==> src/rtl/demux_hs.sv <==
// demux_hs: routes one valid/ready input stream to one of NCH output channels.
// The block has a single registered holding stage. Output data is one shared
// bus, and out_valid marks which channels still have to take the held word.
// An out-of-range select is accepted and dropped, and it raises a one-cycle
// err_sel pulse.
// Optional feature, enabled by defining DEMUX_HS_BROADCAST_EN: in_sel == NCH
// sends the word to every channel. Each channel then completes on its own.
module demux_hs #(
    parameter int DW    = 8,
    parameter int NCH   = 4,
    parameter int SEL_W = 3
) (
    input  logic             clk,
    input  logic             rst_n,
    input  logic [DW-1:0]    in_data,
    input  logic [SEL_W-1:0] in_sel,
    input  logic             in_valid,
    output logic             in_ready,
    output logic [DW-1:0]    out_data,
    output logic [NCH-1:0]   out_valid,
    input  logic [NCH-1:0]   out_ready,
    output logic             err_sel
);

    // Select code equal to the channel count. It is the first illegal index,
    // or the broadcast code when broadcast is enabled.
    localparam logic [SEL_W-1:0] NCH_CODE = SEL_W'(NCH);

    logic [DW-1:0]  hold_data;
    logic [DW-1:0]  hold_data_next;
    logic [NCH-1:0] hold_mask;
    logic [NCH-1:0] hold_mask_next;
    logic [NCH-1:0] remaining;
    logic           err_sel_next;
    logic           accept;
    logic           in_range;

`ifdef DEMUX_HS_BROADCAST_EN
    logic is_bcast;
    assign is_bcast = (in_sel == NCH_CODE);
`endif

    // Channels that stay pending after this edge. If none remain, the holding
    // stage is free, so the block can take a new word in the same cycle that
    // the old word drains.
    assign remaining = hold_mask & ~out_ready;
    assign in_ready  = (remaining == '0);
    assign accept    = in_valid & in_ready;
    assign in_range  = (in_sel < NCH_CODE);

    assign out_data  = hold_data;
    assign out_valid = hold_mask;

    // Next-state logic. Accepting a new word overrides the clear of the
    // completing word.
    always_comb begin
        // NOTE: every output of this block gets a default first, so no path
        // leaves a signal unassigned and no latch can be inferred.
        hold_data_next = hold_data;
        hold_mask_next = remaining;
        err_sel_next   = 1'b0;
        if (accept) begin
            if (in_range) begin
                hold_data_next = in_data;
                hold_mask_next = NCH'(1) << in_sel;
            end
`ifdef DEMUX_HS_BROADCAST_EN
            else if (is_bcast) begin
                hold_data_next = in_data;
                hold_mask_next = '1;
            end
`endif
            else begin
                // Dropped word: nothing becomes pending and the old payload
                // stays on the bus.
                hold_mask_next = '0;
                err_sel_next   = 1'b1;
            end
        end
    end

    // Holding-stage registers. An asynchronous reset discards any pending word.
    always_ff @(posedge clk or negedge rst_n) begin
        if (!rst_n) begin
            // NOTE: hold_data is an ordinary register, not a memory, so it is
            // reset along with the mask. This keeps out_data at zero after reset.
            hold_data <= '0;
            hold_mask <= '0;
            err_sel   <= 1'b0;
        end else begin
            // NOTE: sequential state uses non-blocking assignments only, so
            // every register samples values from before the edge.
            hold_data <= hold_data_next;
            hold_mask <= hold_mask_next;
            err_sel   <= err_sel_next;
        end
    end

endmodule

==> config.mk <==
export PLATFORM = asap7
export DESIGN_NAME = demux_hs
export DESIGN_NICKNAME = d
export VERILOG_FILES = /design/src/rtl/demux_hs.sv
export SDC_FILE = /design/constraint.sdc
export NUM_CORES = 1
export LEC_CHECK = 0
export ABC_AREA = 1
export ABC_CLOCK_PERIOD_IN_PS = 274
export BUFFER_PORTS_ARGS = -buffer_cell BUFx2_ASAP7_75t_R
export CAP_MARGIN = 15
export CORE_MARGIN = 1.5
export CORE_UTILIZATION = 44
export CORNER = WC
export DETAILED_ROUTE_END_ITERATION = 10
export PLACE_DENSITY = 0.76
export SYNTH_ARGS = -nofsm -noshare
export SYNTH_HDL_FRONTEND = slang
export SYNTH_SLANG_ARGS = --single-unit
==> constraint.sdc <==
# times in ps, capacitances in fF
create_clock -name clk -period 274 [get_ports clk]
set_input_delay 27.4 -clock clk [delete_from_list [all_inputs] [get_ports clk]]
set_output_delay 27.4 -clock clk [all_outputs]
set_load 2 [all_outputs]
# --- Word level (Yosys, flattened, before mapping) ---
# Index checks and enable logic that the tools add are counted.
totals:
  regBits: 13
  input_bits: 18
op_classes:
  n_lt_le_gt_ge: 1
  shift: 1
  muxes: 4
  n_bitwise: 3
  n_reduce_logical: 2
ops:
  columns: ["operator", "n"]
  rows:
  - ["two-way mux 4 bit", 2]
  - ["AND 4 bit", 1]
  - ["logical NOT 4 bit", 1]
  - ["inverter 4 bit", 1]
  - ["<< shifter 1 x 3 -> 4 bit (first input constant)", 1]
  - ["< comparator 3 bit (second input constant)", 1]
  - ["two-way mux 1 bit", 2]
  - ["AND reduction 2 bit", 1]
  - ["AND 1 bit", 1]

# --- Longest topological paths before layout ---
# Gate-level depths: netlist of run 1.
depth:
  ltp_word: 5
  depth_mapped: 6

# --- Worst setup path before layout of run 1 ---
# OpenSTA, ideal clock, no wires.
synth_path:
  path_type: "register -> register"
  startpoint: "register hold_mask[1] (netlist: out_valid[1])"
  endpoint: "register hold_data[0] (netlist: out_data[0])"
  setup_time_ps: 37.6
  arrival_ps: 266.5
  t_required_ps: 236.4
  path_slack_ps: -30.1
  path_stages_with_launch: 7
  path_buffers: 1
  synth_period_minus_slack_ps: 304.1
  cell_sequence: "DFFASRHQNx1 -> NOR2x2 -> NOR2x2 -> NAND3x2 -> BUFx12f -> OAI21x1 -> OAI21x1"
synth_between:
  elab_chain_len: 4
synth_lines:
  columns: ["element", "line_no", "text"]
  rows:
  - ["start: declaration", "31", "logic [NCH-1:0] hold_mask;"]
  - ["start signal: assignment", "94", "hold_mask <= hold_mask_next;"]
  - ["AND 4 bit", "46", "assign remaining = hold_mask & ~out_ready;"]
  - ["logical NOT 4 bit", "47", "assign in_ready = (remaining == '0);"]
  - ["AND 1 bit", "48", "assign accept = in_valid & in_ready;"]
  - ["AND reduction 2 bit (no source line)", null, null]
  - ["end signal: assignment", "93", "hold_data <= hold_data_next;"]
  - ["end: declaration", "29", "logic [DW-1:0] hold_data;"]
# Every way passes these cells.
# A chain may end at the register's enable or synchronous reset.

# --- Worst setup path in the final report of run 1 ---
layout_path:
  startpoint: "register hold_mask[2] (netlist: out_valid[2])"
  endpoint: "output port in_ready"
layout_between:
  elab_chain_len: 2
layout_lines:
  columns: ["element", "line_no", "text"]
  rows:
  - ["AND 4 bit", "46", null]
  - ["logical NOT 4 bit", "47", null]
  - ["end: declaration", "18", "output logic in_ready,"]
# Every way passes these cells.

==> results of run 1 <==
==> metal layers <==
metal,up-vias,wire length (um),track usage (%)
M3,50,123,10.8
M2,450,81,9.56
M6,0,0,0
M4,17,24,2.84
M5,0,17,2.55
M1,365,-,-
M7,-,0,0
==> critical path, cell delays in order (launching register included) <==
cell         delay [ps]
DFFASRHQNx1         113
NOR2x2               27
NOR2x2               24
AND2x4               35
BUFx6f               26
==> state kept, by name, summed over array words and instances, names as in the netlist <==
name / flops
err_sel: 1
out_valid: 4
out_data: 8
==> where the power goes <==
part,leakage [uW],switching [uW],internal (uW)
Clock,0.00707,14.8,20.7
Combinational,0.153,28.2,24.4
Sequential,0.0283,2.36,41.5
==> timing repair <==
item	4_1_cts	5_1_grt
pin swaps	5	6
setup buffers	6	1
resized for setup	18	6
setup endpoints to repair	18	18
hold buffers	17	3
endpoints found under the hold margin	25	3
==> path summary, 6_finish.rpt <==
check,end,start,cells after the start
worst max-delay path,in_ready,out_valid[2],4
worst min-delay path,err_sel,rst_n,3
worst max register to register,out_data[5],out_valid[2],6
worst min register to register,out_data[1],out_data[1],3
max in group asynchronous,out_data[5],rst_n,3
min in group clk,out_valid[2],in_sel[2],3
==> layout make-up <==
class	count	share of cell area (%)
clock buffers	4	2.39
tie cells	13	3.22
well taps	34	5.61
inverters	24	6.35
multi-input cells	34	25.4
flip-flops and latches	13	27.9
repair buffers	64	29.2
==> cell families (layout without fill, tap and decap cells) <==
logic type | Yosys count | in the layout | share of synthesized area [%]
buffers and inverters | 26 | 92 | 12.9
AO/OA/AOI/OAI | 20 | 20 | 22.6
AND/OR/NAND/NOR | 14 | 14 | 18.8
flip-flops | 13 | 13 | 45.4
other | 1 | 13 | 0.403
==> per-stage QoR <==
step	util [%]	total power, uW	TNS (ps)	area (sq um)	worst slack, ps
global route	78.4	137	-617	17.7	-51.1
floorplan	-	74.1	-197	11.4	-29.2
finish	78.4	132	-421	17.7	-42.5
detailed placement	65.7	89.4	-200	14.8	-21.1
CTS	77.1	132	-495	17.4	-42.3
global placement	65.7	89.0	-148	14.8	-14.4
==> cells in the final DEF (no fill, tap or decap) <==
master,count
BUFx4f,1
INVx3,1
DFFASRHQNx1,13
NOR2x1,1
AND2x4,1
OR3x1,4
OAI21x1,16
NOR2x2,6
TIEHIx1,13
INVx2,3
BUFx6f,5
NAND3x2,2
INVx1,20
BUFx10,1
BUFx2,55
OAI22x1,4
BUFx3,6
==> summary.md, run 1 <==
| Metric | Value |
|---|---|
| Status | `complete, but fails checks` |
| Failing checks | `negative setup slack` |
| RSZ-0062 raised after global routing | `yes` |
| Power per cell area | `~7500 mW/mm^2` |
| Synth area leaders | `DFFASRHQNx1 45%, OAI21x1 17%, INVx1 9.7%` |
| Die ar. | `about 63 sq um` |
| Gr ovfl total | `0` |
| Seq cells post-synth | `13` |
| WS Path Type | `register to primary output` |
| IO buf count | `31` |
| Final hold slack | `roughly 6.5 ps` |
| Total Routing Usage GR | `under 10%` |
| Max FO, Critical Path | `2` |
| Fin nets | `about 170` |
| CTS root buf | `BUFx2` |
| Least-Margin Pin Slew | `around 91 ps` |
| Synth cell types | `12` |
| Remaining DRCs | `0` |
| Register area share after synthesis | `between 40 and 50%` |
| IO Pins | `32` |
| Via count | `882` |
| Register area | `just under 5 sq um` |
| Slew Limit Fails | `0` |
| CP arrival | `approximately 290 ps` |
| Critical Path RT | `~250 ps` |
| Area occupied by multi-input gates | `approximately 4.5 sq um` |
| Share of layout cells above drive strength 1 | `between 50% and 60%` |
| Slew headroom | `71.5%` |
| Filler cells | `~110` |
| DP Wirelength | `185 um` |
| Crit path launch type | `register` |
| Vias in the first global route | `just over 900` |
| Post-Route Skew | `~6.7 ps` |
| Pre-antenna DRT Iters | `2` |
| Layout area overhead | `62.8%` |
| Count of final setup violators | `18` |
| Worst hold path class | `primary input to async pin` |
| Area leader, netlist | `DFFASRHQNx1` |
| Placeable Area | `22.6 sq um` |
| Period utilization | `116%` |
| Worst-path clk slew | `41 ps` |
| Final WL | `about 250 um` |
| Commonest cells in the netlist | `24 x INVx1, 16 x OAI21x1, 13 x DFFASRHQNx1` |
| Cells after synthesis | `between 70 and 80` |
| CTS tree | `done` |
| Largest net degree at the start of global routing | `14` |
| Fmax achieved | `roughly 3200 MHz` |
| Mean Syn Cell Area | `about 0.15 sq um` |
| YS warnings | `1` |
| Layout Cells excl Fill | `approximately 190` |
| Yosys top cell area share | `between 40% and 50%` |
| Fin. Hold Viols | `0` |
| Setup crit end kind | `primary output` |
| Latest clock arrival within the worst-skew pair | `~63 ps` |
| Ant diodes | `0` |
| Max-Cap Viols | `0` |
| Clk buf depth | `2` |
| Post-synth ARST share | `between 90% and 100%` |
| Initial Utilization | `approximately half` |
| Die width | `between 7 and 8 um` |
| Number of clock sinks | `13` |
| Post-route setup slack | `-42.5 ps` |
| Final Critical Period | `roughly 320 ps` |
| Vert. Die Dim | `approximately 8.0 um` |
| First-pass GRT wire length | `between 400 and 500 um` |
| Post-DRT Antenna Nets | `0` |
| Cell Area, Synth | `10.9 sq um` |
| Dpl cells | `approximately 160` |
| Routability cong. | `slightly below 0.5` |
| Lkg Pwr | `0.189 uW` |
| Worst R2R Setup Slack | `-40 ps` |
| TritonCTS buffer count | `3` |
| Via density | `around 4.7` |
| Initial DRC Count | `15` |
| Most common cell in the netlist | `INVx1` |
| Top FF cell, synth | `DFFASRHQNx1` |
| Row count | `17` |
| WL/cell | `1.32 um` |
| Max VDD drop | `0.00322 V` |
| Htree depth | `1` |
No activity file was read; power rests on OpenSTA's default activity.
==> run 2, diff against run 1 <==
--- a/config.mk
+++ b/config.mk
@@ -14,6 +14,7 @@
 export CORNER = WC
 export DETAILED_ROUTE_END_ITERATION = 10
 export PLACE_DENSITY = 0.76
+export SKIP_LAST_GASP = 1
 export SYNTH_ARGS = -nofsm -noshare
 export SYNTH_HDL_FRONTEND = slang
 export SYNTH_SLANG_ARGS = --single-unit
==> run 2 against run 1 <==
  * The flow still finishes with violations (negative setup slack)
  * Cell count did not move
  * Flip-flop and latch count did not move
  * Register-to-register slack barely moved
  * Critical endpoint unchanged
==> summary.md, run 2 (synthesis gave the netlist of run 1 again) <==
| Metric | Value |
|---|---|
| Critical Path RT | `247 ps (about the same)` |
| Final WL | `254 um (+3.3%)` |
| Commonest cells after routing, fill and taps aside | `56 x BUFx2, 20 x INVx1, 16 x OAI21x1` |
| Vias in the first global route | `915 (-0.44%)` |
| Final Critical Period | `316 ps (-0.816 ps)` |
| CTS root buf | `BUFx2` |
| CP arrival | `288 ps (about the same)` |
| Period utilization | `115% (-0.30 points)` |
| Row count | `17 (unchanged)` |
| Routability cong. | `0.486 (unchanged)` |
| Share of layout cells above drive strength 1 | `53.3% (unchanged)` |
| Fin nets | `171 (unchanged)` |
| Most common cell after layout, fill and taps aside | `BUFx2` |
| Setup crit end kind | `primary output` |
| Worst-path clk slew | `41 ps (about the same)` |
| Post-Route Skew | `6.56 ps (-0.110 ps)` |
| RR Startpoint | `out_valid[2]` |
| Layout area overhead | `62.0%` |
| WL/cell | `1.37 um (+3.3%)` |
| Remaining DRCs | `0 (unchanged)` |
| Lkg Pwr | `0.186 uW (-1.4%)` |
| Via count | `909 (+3.1%)` |
| Initial DRC Count | `15 (unchanged)` |
| Fin. Hold Viols | `0 (unchanged)` |
| Gr ovfl total | `0 (unchanged)` |
| Count of final setup violators | `18 (unchanged)` |
| Final hold slack | `6.84 ps (+0.391 ps)` |
| Least-Margin Pin Slew | `87.3 ps (-3.80 ps)` |
| Total Routing Usage GR | `5.16% (-0.094 points)` |
| Number of clock sinks | `13 (unchanged)` |
| Via density | `4.89 (+3.1%)` |
| Clk buf depth | `2 (unchanged)` |
| DP Wirelength | `185 um (unchanged)` |
| Max FO, Critical Path | `2 (unchanged)` |
| CP startpoint | `out_valid[2]` |
| Fmax achieved | `3170 MHz (+0.26%)` |
| Post-route setup slack | `-41.7 ps (+0.816 ps)` |
| Die ar. | `63.5 sq um (unchanged)` |
| IO Pins | `32 (unchanged)` |
| Largest net degree at the start of global routing | `14 (unchanged)` |
| WS Path Type | `register to primary output` |
| Slew Limit Fails | `0 (unchanged)` |
| Worst hold path class | `primary input to async pin` |
| IO buf count | `31 (unchanged)` |
| Max-Cap Viols | `0 (unchanged)` |
| Vert. Die Dim | `7.97 um (unchanged)` |
| Slew headroom | `72.7% (+1.2 points)` |
| Max VDD drop | `0.00332 V (+3.0%)` |
| Pre-CTS setup slack | `-21.1 ps (unchanged)` |
| Power per cell area | `7470 mW/mm^2 (about the same)` |
| Post-DRT Antenna Nets | `0 (unchanged)` |
| Final Util | `78.0% (-0.39 points)` |
| RSZ-0062 raised after global routing | `yes` |
| Latest clock arrival within the worst-skew pair | `63 ps (about the same)` |
| Initial Utilization | `48.2% (unchanged)` |
| Die width | `7.97 um (unchanged)` |
| Max FFs per register | `8 (unchanged)` |
| Htree depth | `1 (unchanged)` |
| CTS tree | `done` |
| First-pass GRT wire length | `400 um (-1.5%)` |
| Post-Route Setup TNS | `-439 ps (-17.5 ps)` |
| Placeable Area | `22.6 sq um (unchanged)` |
| Failing checks | `negative setup slack` |
| Crit path launch type | `register` |
| TritonCTS buffer count | `3 (unchanged)` |
| Status | `complete, but fails checks` |
| Pre-antenna DRT Iters | `2 (unchanged)` |
| Ant diodes | `0 (unchanged)` |
==> run 2: cell types whose count changed in the layout (fill, tap and decap cells not counted) <==
cell / previous run / this run
INVx3: 1 / 0
INVx2: 3 / 4
BUFx2: 55 / 56
BUFx6f: 5 / 4
==> run 2: area by class of cell <==
type	count	area [sq um]
Timing Repair Buffer	64	5.09
Fill cell	109	4.96
Sequential cell	13	4.93
Multi-Input combinational cell	34	4.49
Inverter	24	1.11
Tap cell	34	0.991
Tie cell	13	0.569
Clock buffer	4	0.423
==> run 2: final timing paths <==
| kind | depth (start not counted) | slack (ps) | end |
|---|---|---|---|
| worst max-delay path | 4 | -42 | in_ready |
| worst min-delay path | 3 | 7 | err_sel |
| worst max register to register | 6 | -39 | out_data[5] |
| worst min register to register | 3 | 94 | out_data[1] |
| max in group asynchronous | 3 | 233 | out_valid[3] |
| min in group clk | 3 | 7 | out_valid[2] |
==> run 2: worst max-delay path: stages (launching register included) <==
cell and delay [ps]:
DFFASRHQNx1 113, NOR2x2 27, NOR2x2 24, AND2x4 35, BUFx6f 26
==> run 2: through the flow <==
| step | power, uW | cells | cell area (sq um) |
|---|---|---|---|
| 5_1_grt | 137 | 186 | 17.6 |
| 3_3_place_gp | 89.0 | 156 | 14.8 |
| 4_1_cts | 130 | 183 | 17.2 |
| 3_5_place_dp | 89.4 | 156 | 14.8 |
| 6_report | 132 | 186 | 17.6 |
| 2_1_floorplan | 74.1 | 86 | 11.4 |
==> run 2: repair_timing <==
action	in CTS	in global routing
pin swaps	5	6
resized for setup	12	9
hold endpoints to repair	25	3
hold buffers	17	3
endpoints found under the setup margin	18	18
setup buffers	6	2
==> run 2: per-layer routing <==
layer  routed length [um]  vias up  GRT usage, %
M7                      0        -             0
M6                      0        0             0
M5                     17        2          2.96
M4                     31       19          2.84
M3                    123       69          10.1
M2                     82      454          9.62
M1                      -      365             -
==> run 2: report_power, final <==
group / internal, uW / switching [uW] / total [uW]
Combinational: 23.9 / 28.2 / 52.3
Sequential: 41.5 / 2.36 / 43.8
Clock: 20.7 / 14.7 / 35.4
Total: 86.1 / 45.3 / 132
==> run 3, diff against run 2 <==
--- a/config.mk
+++ b/config.mk
@@ -6,7 +6,7 @@
 export NUM_CORES = 1
 export LEC_CHECK = 0
 export ABC_AREA = 1
-export ABC_CLOCK_PERIOD_IN_PS = 274
+export ABC_CLOCK_PERIOD_IN_PS = 260
 export BUFFER_PORTS_ARGS = -buffer_cell BUFx2_ASAP7_75t_R
 export CAP_MARGIN = 15
 export CORE_MARGIN = 1.5
==> constraint.sdc (replaced) <==
# times in ps, capacitances in fF
create_clock -name clk -period 260 [get_ports clk]
set_input_delay 26 -clock clk [delete_from_list [all_inputs] [get_ports clk]]
set_output_delay 26 -clock clk [all_outputs]
set_load 2 [all_outputs]
==> run 3 against run 2 <==
  * The flow still finishes with violations (negative setup slack)
  * Via count up 2.4%
  * Largest power group unchanged
  * Setup slack worse by 14 ps
  * Wire length up 11%
  * Combinational power up 9.2%
  * Register-to-register slack worse by 16 ps
  * Clock skew up 0.87 ps
  * First-iteration DRC count unchanged
  * Cell count up 1.6%
  * Flip-flop and latch count unchanged
==> summary.md, run 3 (synthesis gave the netlist of run 1 again) <==
| Metric | Value |
|---|---|
| Lkg Pwr | `0.187 uW (+0.49%)` |
| IO Pins | `32 (unchanged)` |
| Layout Cells excl Fill | `189 (+1.6%)` |
| DP Wirelength | `186 um (+0.49%)` |
| Initial Utilization | `48.2% (unchanged)` |
| Remaining DRCs | `0 (unchanged)` |
| Fmax achieved | `3170 MHz` |
| Pre-antenna DRT Iters | `2 (unchanged)` |
| CP peak stage delay | `108 ps (-5 ps)` |
| Htree depth | `1 (unchanged)` |
| WS Path Type | `register to register` |
| Family with the most delay on the worst path | `simple AND/OR/NAND/NOR gates` |
| Vias in the first global route | `916 (+0.11%)` |
| Slew Limit Fails | `0 (unchanged)` |
| Via count | `931 (+2.4%)` |
| Largest net degree at the start of global routing | `14 (unchanged)` |
| Share of layout cells above drive strength 1 | `52.9% (-0.39 points)` |
| Slowest-stage cell, CP | `DFFASRHQNx1` |
| Post-Route Setup TNS | `-756 ps (-318 ps)` |
| Max FFs per register | `8 (unchanged)` |
| Filler cells | `118 (+8.3%)` |
| First-pass GRT wire length | `417 um (+4.3%)` |
| Commonest cells after routing, fill and taps aside | `59 x BUFx2, 22 x INVx1, 16 x OAI21x1` |
| Failing checks | `negative setup slack` |
| Die ar. | `63.5 sq um (unchanged)` |
| Post-Route Skew | `7.43 ps (+0.875 ps)` |
| Slew headroom | `72.0% (-0.76 points)` |
| Max-Cap Viols | `0 (unchanged)` |
| Layout area overhead | `65.6%` |
| Most common cell after layout, fill and taps aside | `BUFx2` |
| RSZ-0062 raised after global routing | `yes` |
| Count of final setup violators | `18 (unchanged)` |
| Total Routing Usage GR | `5.44% (+0.28 points)` |
| CTS root buf | `BUFx2` |
| Placeable Area | `22.6 sq um (unchanged)` |
| Latest clock arrival within the worst-skew pair | `63 ps (about the same)` |
| Fin. Hold Viols | `0 (unchanged)` |
| Post-route setup slack | `-55.5 ps (-13.9 ps)` |
| CP arrival | `345 ps (+57 ps)` |
| Max FO, Critical Path | `8 (+6)` |
| Final Critical Period | `between 300 and 400 ps` |
| Crit path launch type | `register` |
| Dpl cells | `156 (unchanged)` |
| Ant diodes | `0 (unchanged)` |
| Power per cell area | `7830 mW/mm^2 (+4.8%)` |
| Number of clock sinks | `13 (unchanged)` |
| Die width | `7.97 um (unchanged)` |
| CTS tree | `done` |
| Clk buf depth | `2 (unchanged)` |
| M2 global-route usage | `10.1% (+0.49 points)` |
| Pre-CTS setup slack | `-33.5 ps (-12.3 ps)` |
| Routability cong. | `0.486 (about the same)` |
| Max VDD drop | `0.00357 V (+7.7%)` |
| WL/cell | `1.49 um (+9.3%)` |
| M3 usage | `11.0% (+0.87 points)` |
| IO buf count | `31 (unchanged)` |
| Worst-path clk slew | `43 ps (+2 ps)` |
| GRT Max-Usage Layer | `M3` |
| Setup crit end kind | `register` |
| Status | `complete, but fails checks` |
| Via density | `4.93 (+0.79%)` |
| M4 usage | `2.78% (-0.068 points)` |
| Buf/Inv on CP | `1 (unchanged)` |
| Period utilization | `121%` |
| Initial DRC Count | `15 (unchanged)` |
| Fin nets | `174 (+1.8%)` |
| Crit path cell chain | `NOR2x2 -> NOR2x2 -> AND2x4 -> BUFx2 -> NAND3x2 -> OAI21x1` |
| Post-DRT Antenna Nets | `0 (unchanged)` |
| Vert. Die Dim | `7.97 um (unchanged)` |
| TritonCTS buffer count | `3 (unchanged)` |
| Gr ovfl total | `0 (unchanged)` |
| Row count | `17 (unchanged)` |
| Final WL | `282 um (+11%)` |
| Critical Path RT | `290 ps (+43 ps)` |
| Worst hold path class | `primary input to async pin` |
| Total power | `141 uW (+7.2%)` |
| Least-Margin Pin Slew | `89.7 ps (+2.44 ps)` |
| Most frequent cell on the critical path | `NOR2x2` |
[run 3: final cells by class]
cell class / instances / area (sq um) / area share, %
Timing Repair Buffer: 66 / 5.22 / 29.0
Tap cell: 34 / 0.991 / 5.51
Multi-Input combinational cell: 35 / 4.78 / 26.6
Sequential cell: 13 / 4.93 / 27.4
Tie cell: 13 / 0.569 / 3.16
Inverter: 24 / 1.08 / 6.00
Clock buffer: 4 / 0.423 / 2.35
[run 3: what timing repair did]
| item | CTS | global route |
|---|---|---|
| hold endpoints to repair | 25 | 1 |
| setup buffers | 7 | 2 |
| setup endpoints to repair | 18 | 18 |
| hold buffers | 19 | 1 |
| gates cloned | 0 | 1 |
| pin swaps | 2 | 3 |
| gates resized for setup | 10 | 4 |
[run 3: through the flow]
stage	cell area (sq um)	hold WS, ps	util [%]
floorplan	11.4	-2.25	-
global placement	14.8	40.4	65.7
detailed placement	14.8	40.2	65.7
CTS	17.5	0.210	77.4
global route	18.0	7.27	79.8
finish	18.0	4.35	79.8
[run 3: final timing paths]
kind                                    from      endpoint  slack (ps)  depth (start not counted)
worst min register to register   out_data[1]   out_data[1]          96                          3
worst min-delay path                   rst_n       err_sel           4                          3
worst max register to register  out_valid[2]   out_data[5]         -56                          6
worst max-delay path            out_valid[2]   out_data[5]         -56                          6
max in group asynchronous              rst_n  out_valid[3]         219                          3
min in group clk                   in_sel[2]  out_valid[2]           7                          3
[run 3: report_power, final]
part | switching [uW] | total (uW) | internal, uW
clock network | 15.8 | 37.6 | 21.8
logic | 31.1 | 57.1 | 25.9
registers | 2.57 | 46.3 | 43.7
total | 49.4 | 141 | 91.3
[run 3: worst register-to-register path, delay by kind of cell (launching register included)]
family                 cells  stage delay [ps]
DFF                        1              108
and+or+nand+nor            4              115
buffers and inverters      1               32
AOI/OAI and AO/OA          1               27
[run 3: layer usage]
| metal | part of all wire, % | wire length (um) |
|---|---|---|
| M2 | 31 | 88 |
| M3 | 50 | 141 |
| M4 | 12 | 33 |
| M5 | 6.7 | 19 |
| M6 | 0 | 0 |
| M7 | 0 | 0 |
